File: src/rtl/i2s_capture.sv
// I2S receiver front end: derives scki/bclk/lrck from one free-running counter
// and deserialises din into left/right words, discarding a start-up holdoff.
module i2s_capture #(
  parameter int DATA_W         = 24,
  parameter int STARTUP_FRAMES = 4
) (
  input  logic              clk,
  input  logic              reset,
  input  logic              din,
  output logic              scki,
  output logic              bclk,
  output logic              lrck,
  output logic [DATA_W-1:0] left,
  output logic [DATA_W-1:0] right,
  output logic              valid,
  output logic              ready
);

  localparam int FC_W = (STARTUP_FRAMES < 2) ? 1 : $clog2(STARTUP_FRAMES + 1);
  localparam logic [4:0]      LAST_SLOT = 5'(DATA_W);
  localparam logic [FC_W-1:0] FC_LAST   = FC_W'((STARTUP_FRAMES > 0) ? STARTUP_FRAMES - 1 : 0);

  logic [8:0]        cnt;
  logic [DATA_W-1:0] shift_q;
  logic [DATA_W-1:0] left_hold;
  logic [FC_W-1:0]   frame_cnt;

  logic [4:0]        slot;
  logic              sample_edge;
  logic              in_word;
  logic              word_done;
  logic [DATA_W-1:0] shift_next;

  // Clock outputs come straight from counter flops, so they cannot glitch.
  assign scki = cnt[0];
  assign bclk = cnt[2];
  assign lrck = cnt[8];

  always_comb begin
    slot        = cnt[7:3];
    sample_edge = (cnt[2:0] == 3'b101);
    in_word     = (slot != 5'd0) && (slot <= LAST_SLOT);
    word_done   = sample_edge && (slot == LAST_SLOT);
    shift_next  = DATA_W'({shift_q, din});
  end

  always_ff @(posedge clk) begin
    if (reset) begin
      cnt       <= '0;
      shift_q   <= '0;
      left_hold <= '0;
      left      <= '0;
      right     <= '0;
      valid     <= 1'b0;
      ready     <= 1'b0;
      frame_cnt <= '0;
    end else begin
      cnt   <= cnt + 9'd1;
      valid <= 1'b0;

      if (sample_edge && in_word)
        shift_q <= shift_next;

      if (word_done && !cnt[8])
        left_hold <= shift_next;

      // The completing right word is taken from shift_next, which already
      // holds the LSB sampled on this same edge.
      if (word_done && cnt[8]) begin
        if (ready) begin
          left  <= left_hold;
          right <= shift_next;
          valid <= 1'b1;
        end else if (STARTUP_FRAMES != 0) begin
          frame_cnt <= frame_cnt + FC_W'(1);
          if (frame_cnt == FC_LAST)
            ready <= 1'b1;
        end
      end

      if (STARTUP_FRAMES == 0)
        ready <= 1'b1;
    end
  end

endmodule
File: config.mk
export PLATFORM = asap7
export DESIGN_NAME = i2s_capture
export DESIGN_NICKNAME = d
export VERILOG_FILES = /design/src/rtl/i2s_capture.sv
export SDC_FILE = /design/constraint.sdc
export NUM_CORES = 1
export LEC_CHECK = 0
export ABC_AREA = 0
export BUFFER_PORTS_ARGS = -buffer_cell BUFx4_ASAP7_75t_R
export CAP_MARGIN = 0
export CORE_UTILIZATION = 45
export CORNER = TC
export CTS_CLUSTER_DIAMETER = 25
export CTS_CLUSTER_SIZE = 10
export DETAILED_ROUTE_END_ITERATION = 6
export PLACE_DENSITY = 0.64
export SETUP_SLACK_MARGIN = 40.0
export SLEW_MARGIN = 0
export SYNTH_ARGS = -nofsm -noshare
export SYNTH_HDL_FRONTEND = slang
export SYNTH_SLANG_ARGS = --single-unit
File: constraint.sdc
# times in ps, capacitances in fF
create_clock -name clk -period 840 [get_ports clk]
set_input_delay 126 -clock clk [delete_from_list [all_inputs] [get_ports clk]]
set_output_delay 126 -clock clk [all_outputs]
set_load 2 [all_outputs]
---- After elaboration in Yosys (flattened, before gate mapping) ----
Cells that the tools add are included.
storage, ports and cells
  register bits after elaboration ......... 109
  input port bits ......................... 3
  output and inout port bits .............. 53
cells by class
  add/subtract/negate cells ............... 2
  $lt $le $gt $ge ......................... 1
  equal/unequal tests ..................... 3
  mux-type cells .......................... 3
  bitwise logic cells ..................... 2
  reduce and logical (&&, ||, !) cells .... 10
operator list
  cell                                                                    number
  9-bit by 1-bit adder with 9-bit output (second input constant)          1
  5-bit equality test (second input constant)                             1
  5-bit <= comparator (second input constant)                             1
  1-bit logical AND                                                       5
  5-bit nonzero test                                                      1
  2-bit AND reduction                                                     2
  3-bit by 1-bit adder with 3-bit output (second input constant)          1
  3-bit by 2-bit equality test with 1-bit output (second input constant)  1
  3-bit equality test (second input constant)                             1
  1-bit two-way mux                                                       3
  1-bit NOT                                                               2
  2-bit OR reduction                                                      1
  1-bit logical NOT                                                       1

---- Logic depth before layout (Yosys ltp) ----
Gate-level depths: netlist of the first run.
  depth after elaboration ................. 5
  mapped depth ............................ 7

---- Worst setup path after synthesis of the first run ----
OpenSTA, ideal clock, no wires.
  path type ............................... reg2reg
  start point ............................. register cnt[0]
  end point ............................... register left[10]
  library setup time ...................... 20.1 ps
  arrival time ............................ 265.1 ps
  required time ........................... 819.9 ps
  setup slack ............................. 554.8 ps
  cell stages (with the launch flop) ...... 7
  path buffers ............................ 2
  clock period less this slack ............ 285.2 ps
  cells stage by stage .................... DFFHQNx1 OR2x2 OR5x1 NOR2x1 BUFx3 BUFx3 OA211x2
between the ends
  longest elaborated chain between the ends .. 4
ends and longest elaborated chain
  item                           line  RTL
  start, declared                23    logic [8:0] cnt;
  start signal, assigned         58    cnt <= cnt + 9'd1;
  3-bit equality test            41    sample_edge = (cnt[2:0] == 3'b101);
  1-bit logical AND              43    word_done = sample_edge && (slot == LAST_SLOT);
  1-bit logical AND              69    if (word_done && cnt[8]) begin
  2-bit AND reduction (no line)  --
  end signal, assigned           71    left <= left_hold;
  end, declared                  13    output logic [DATA_W-1:0] left,
Every way passes these cells.
A chain may end at the register's enable or synchronous reset.

---- Worst setup path after layout of the first run ----
  start point ............................. register cnt[0]
  end point ............................... register right[0]
between the ends
  longest elaborated chain between the ends .. 4
ends and longest elaborated chain
  item                           line  RTL
  3-bit equality test            41
  1-bit logical AND              43
  1-bit logical AND              69
  2-bit AND reduction (no line)  --
  end signal, assigned           72    right <= shift_next;
  end, declared                  14    output logic [DATA_W-1:0] right,
Every way passes these cells.

==> results of run 1 <==
## power breakdown
group | switching, uW | total [uW] | internal (uW)
Combinational | 3.38 | 4.77 | 1.35
Sequential | 0.508 | 153 | 153
Clock | 48.9 | 93.3 | 44.3
Total | 52.8 | 251 | 198
## worst max-delay path by stage
stage	end	from	slack (ps)	cells after the start
after global placement	left[22]$_SDFFE_PP0P_	cnt[0]$_SDFF_PP0_	419	6
after detailed placement	left[22]$_SDFFE_PP0P_	cnt[0]$_SDFF_PP0_	412	6
after floorplan	left[10]$_SDFFE_PP0P_	cnt[0]$_SDFF_PP0_	555	6
final	right[0]$_SDFFE_PP0P_	cnt[0]$_SDFF_PP0_	376	6
after CTS	right[0]$_SDFFE_PP0P_	cnt[0]$_SDFF_PP0_	410	6
after global routing	right[0]$_SDFFE_PP0P_	cnt[0]$_SDFF_PP0_	392	6
## cells in the mapped netlist
cell      number
OR3x1         55
NAND3x1        1
OA21x2        22
AO21x1         2
XOR2x2         3
OA211x2       74
BUFx6f         3
AND5x1         1
INVx1        103
DFFHQNx1     109
XNOR2x2        1
AOI211x1      22
NAND2x1       25
AND2x2         6
NOR2x1         3
OR5x1          2
OR2x2          2
AOI21x1        2
OAI21x1        5
BUFx2         35
OR4x1          5
BUFx3          2
AND3x1         5
## worst reg2reg max path, delay by kind of cell, from the launching register on
family	cells	stage delay (ps)
AOI/OAI and AO/OA	1	44
DFF	1	75
buffers and inverters	2	109
and+or+nand+nor	3	224
## routing by layer
metal	GRT usage, %	wire length (um)	up-vias
M1	-	-	1685
M2	16.6	482	2287
M5	2.67	36	0
M6	0	0	0
M4	2.38	83	44
M7	0	0	-
M3	12.5	491	166
## cells in the final DEF (no fill, tap or decap), drive strengths merged, types with 2 or more instances in the layout
master  synthesis  layout
NAND2          25      25
OR4             5       5
OA211          74      74
DFFHQN        109     109
AO21            2       2
OA21           22      22
OR3            55      55
OR5             2       2
XOR2            3       3
OR2             2       2
INV           103     104
AOI21           2       2
OAI21           5       5
AND2            6       6
AND3            5       5
BUF            40      73
NOR2            3       3
AOI211         22      22
## state kept, by name, summed over array words and instances (netlist names)
| signal | count |
|---|---|
| left | 24 |
| ready | 1 |
| frame_cnt | 3 |
| valid | 1 |
| right | 24 |
| cnt | 9 |
| shift_q | 23 |
| left_hold | 24 |
## metrics by stage
step / power, uW / hold slack [ps]
final: 251 / 57.5
after global routing: 257 / 59.7
after CTS: 252 / 57.4
after detailed placement: 165 / 57.7
after global placement: 165 / 57.2
after floorplan: 164 / 56.3
## cell type report
class / count / share of cell area (%)
inverters: 103 / 6.23
clock inverters: 1 / 0.100
well taps: 88 / 3.53
multi-input cells: 236 / 35.5
repair buffers: 58 / 8.09
clock buffers: 15 / 2.73
flip-flops and latches: 109 / 43.8
## kinds of logic after synthesis
kind of cell,synth area share [%]
buffers and inverters,11.8
AO/OA/AOI/OAI,24.1
flip-flops,48.7
AND/OR/NAND/NOR,14.4
XOR/XNOR,0.983
==> run_results.csv, run 1 <==
group,metric,value,unit
drt,first_pass_iters,4,
cts,clkTransAtPathRegs,28,ps
critical_path,r2r_end,"right[0]$_SDFFE_PP0P_",
critical_path,path_cells,"OR2x2 > OR5x1 > BUFx3 > NOR2x1 > BUFx3 > OA211x2",
sta,finalMaxSlewViolations,0,
drt,antenna_left,0,
synth,ys.warnings.count,1,
drt,drtIter0Drc,97,
placement,dp_cells,594,
die,core_area,142,um2
cts,cts_root_buf,"BUFx4",
power_and_ir_drop,peakVddDrop,0.00107,V
synth,yosys_register_bits,109,
power_and_ir_drop,p_per_area,3460,mW/mm2
critical_path,critPathTopFamily,"simple AND/OR/NAND/NOR gates",
critical_path,slowest_stage,"NOR2x1",
cells_and_area,layout-drive-gt1-share,35.2,%
drt,viasPerCell,6.86,
critical_path,worstPathArrival,517,ps
sta,clock.fmax,2160,MHz
cts,clk_latency,67,ps
critical_path,critical_path_class,"flop to flop",
cts,cts_tree,"built",
worst_hold_path,min_to,"shift_q[1]$_SDFFE_PP0P_",
synth,synthCells,488,
global_route,grt_pass1_wl,1.78,mm
cts,ctsResizeCount,0,
sta,finClkSkew,4.52,ps
synth,synth_top_cells_by_area,"DFFHQNx1 (49%), OA211x2 (13%), OR3x1 (7.4%)",
cells_and_area,antenna_cells,0,
die,ioPinCount,56,
cells_and_area,stdcell_count,610,
sta,setup_violations,0,
critical_path,cp-start-kind,"flop",
critical_path,crit_top_cell,"BUFx3",
critical_path,worst-path-buf-inv,2,
sta,tns,0,ps
critical_path,regToRegSetupSlack,376,ps
drt,vias,4182,
status,outcome,"finished clean",
placement,gp_congestion,0.514,
critical_path,max_stage_delay,108,ps
die,die_area,197,um2
global_route,grt_pass1_vias,3788,
cts,cts_sinks,109,
sta,period_needed,464,ps
drt,drc_errors,0,
cts,htree_levels,3,
cts,postCtsHoldBufs,0,
sta,hold_viol,0,
placement,dpl_worst_slack,412,ps
sta,worst_slew_margin_rel,24.7,%
sta,post-route-period-util,55.2,%
worst_hold_path,holdPathStages,1,
sta,tightest_slew,241,ps
cts,clockBufferDepth,2,
critical_path,r2r_cells,6,
synth,ys_seq_area_share,48.7,%
cells_and_area,area_growth,11.3,%
synth,ys_types,23,
die,die_w,14.0,um
synth,synthesis.nets,491,
global_route,grt_usage,6.96,%
placement,dp_hpwl,718,um
critical_path,required,894,ps
cells_and_area,multi_input_area,25.8,um2
die,std_cell_rows,44,
critical_path,path_max_fanout,50,
flow_run,drv_cap,0,
synth,synth_area,65.2,um2
cells_and_area,fillers,748,
placement,place_area,70.5,um2
cells_and_area,utilization,51.0,%
synth,yosysTopAreaCellShare,48.7,%
die,dieHeight,14.0,um
die,start_util,45.8,%
cts,cts_made_buffers,9,
cts,cts_setup_buffers,0,
power_and_ir_drop,p_leak,0.0729,uW
synth,avgSynthCellArea,0.134,um2
critical_path,r2r-start,"cnt[0]$_SDFF_PP0_",
cells_and_area,nNetsFinal,520,
global_route,grt_max_degree,87,
sta,rsz0062_at_grt,"no",
cells_and_area,design_area,72.6,um2
synth,yosys.area.top_type,"DFFHQNx1",
global_route,grt_overflow,0,
cells_and_area,final-seq-area,31.8,um2
drt,wl_per_cell,1.79,um
placement,portBuffers,55,
sta,worst_slack,376,ps
worst_hold_path,min_from,"shift_q[0]$_SDFFE_PP0P_",
drt,wirelength,1.09,mm
critical_path,worst_setup_path_end_kind,"flop",
worst_hold_path,hp-class,"flop to flop",
No activity file was read; power rests on OpenSTA's default activity.
==> run 2: changes to the inputs <==
--- a/config.mk
+++ b/config.mk
@@ -13,7 +13,7 @@
 export CTS_CLUSTER_DIAMETER = 25
 export CTS_CLUSTER_SIZE = 10
 export DETAILED_ROUTE_END_ITERATION = 6
-export PLACE_DENSITY = 0.64
+export PLACE_DENSITY = 0.66
 export SETUP_SLACK_MARGIN = 40.0
 export SLEW_MARGIN = 0
 export SYNTH_ARGS = -nofsm -noshare
==> constraint.sdc (replaced) <==
# times in ps, capacitances in fF
create_clock -name clk -period 396 [get_ports clk]
set_input_delay 59.4 -clock clk [delete_from_list [all_inputs] [get_ports clk]]
set_output_delay 59.4 -clock clk [all_outputs]
set_load 2 [all_outputs]
==> run_results.csv, run 2 (synthesized netlist as in run 1, its figures left out) <==
group,metric,value,unit
power_and_ir_drop,p_leak,0.0736,uW
cells_and_area,final_common_cell,"DFFHQNx1",
cts,cts_setup_buffers,0,
status,outcome,"finished clean",
placement,gp_congestion,0.508,
power_and_ir_drop,p_per_area,7150,mW/mm2
placement,dp_hpwl,713,um
critical_path,worst_setup_path_end_kind,"flop",
sta,period_needed,313,ps
worst_hold_path,min_from,"reset",
global_route,grt_pass1_wl,1.76,mm
cts,postCtsHoldBufs,0,
global_route,use_m2,16.5,%
cells_and_area,area_growth,11.8,%
global_route,grt_max_degree,72,
sta,setup_violations,0,
drt,drtIter0Drc,113,
global_route,grt_usage,6.86,%
cts,ctsResizeCount,0,
critical_path,critical_path_class,"flop to flop",
sta,tns,0,ps
drt,antenna_left,0,
die,die_w,14.0,um
cells_and_area,utilization,51.2,%
cells_and_area,nNetsFinal,525,
drt,wirelength,1.08,mm
sta,rsz0062_at_grt,"no",
cts,clkTransAtPathRegs,28,ps
flow_run,drv_cap,0,
cts,clockBufferDepth,2,
drt,wl_per_cell,1.75,um
global_route,grt.busiest_layer,"M2",
sta,clock.fmax,3190,MHz
sta,post-route-period-util,79.1,%
placement,dpl_worst_slack,89.1,ps
sta,finalMaxSlewViolations,0,
drt,drc_errors,0,
global_route,m4_usage,1.95,%
cells_and_area,layout-drive-gt1-share,35.9,%
sta,worst_slack,82.8,ps
cts,clk_latency,67,ps
critical_path,crit_start,"cnt[6]$_SDFF_PP0_",
cts,cts_made_buffers,9,
critical_path,worstPathArrival,366,ps
power_and_ir_drop,peakVddDrop,0.00188,V
critical_path,path_max_fanout,23,
cts,cts_root_buf,"BUFx4",
die,die_area,197,um2
sta,hold_viol,0,
die,start_util,45.8,%
cts,cts_tree,"built",
critical_path,cp-start-kind,"flop",
global_route,m3_usage,12.4,%
drt,first_pass_iters,4,
drt,vias,4172,
global_route,grt_pass1_vias,3813,
cells_and_area,mostFrequentLayoutCells,"DFFHQNx1 (108), INVx1 (102), OA211x2 (74)",
die,ioPinCount,56,
global_route,grt_overflow,0,
sta,finClkSkew,4.78,ps
cells_and_area,reg_top3,"left: 24 flops, left_hold: 24 flops, right: 24 flops",
drt,viasPerCell,6.78,
die,std_cell_rows,44,
critical_path,r2r-start,"cnt[6]$_SDFF_PP0_",
sta,timing.hold.ws,31.0,ps
critical_path,required,449,ps
sta,worst_slew_margin_rel,30.0,%
sta,tightest_slew,224,ps
worst_hold_path,hp-class,"primary input to flop",
die,dieHeight,14.0,um
cts,cts_sinks,109,
die,core_area,142,um2
cts,htree_levels,3,
cells_and_area,antenna_cells,0,
power_and_ir_drop,total_power,521,uW
placement,portBuffers,55,
-- run 2: cell types whose count changed in the layout (fill, tap and decap cells not counted) --
cell | previous run | this run
BUFx4f | 3 | 2
BUFx2 | 1 | 2
INVx3 | 1 | 2
BUFx3 | 3 | 7
BUFx10 | 1 | 0
BUFx6f | 0 | 1
-- run 2: stage by stage --
stage / cells / instance area, um2
after floorplan: 488 / 65.2
after global placement: 599 / 71.0
after detailed placement: 599 / 71.0
after CTS: 615 / 72.9
after global routing: 615 / 72.9
final: 615 / 72.9
-- run 2: where the power goes --
part           total, uW  switching [uW]  internal [uW]  leakage (uW)
sequential           325            1.06            324        0.0239
combinational       10.5            7.23           3.26        0.0474
clock                185             103           82.4       0.00235
total                521             111            410        0.0736
-- run 2: layer usage --
metal,up-vias,routed length [um]
M3,156,484
M1,1695,-
M4,45,80
M6,0,0
M5,0,39
M2,2276,472
M7,-,0
-- run 2: worst paths after layout --
| kind | to | slack (ps) | cells after the start |
|---|---|---|---|
| setup / recovery | shift_q[0]$_SDFFE_PP0P_ | 83 | 4 |
| hold / removal | ready$_SDFFE_PP0P_ | 31 | 2 |
| setup reg to reg | shift_q[0]$_SDFFE_PP0P_ | 83 | 4 |
| hold reg to reg | shift_q[1]$_SDFFE_PP0P_ | 58 | 1 |
-- run 2: critical path: stages (launching register included) --
cell and delay (ps):
DFFHQNx1 73, AND5x1 36, AO21x1 26, NOR2x1 95, OA211x2 56
-- run 2: layout make-up --
type,count,area [um2]
clock buffers,14,1.74
clock inverters,2,0.146
fillers,743,69.5
inverters,103,4.52
multi-input cells,236,25.8
flip-flops and latches,109,31.8
well taps,88,2.57
repair buffers,63,6.37
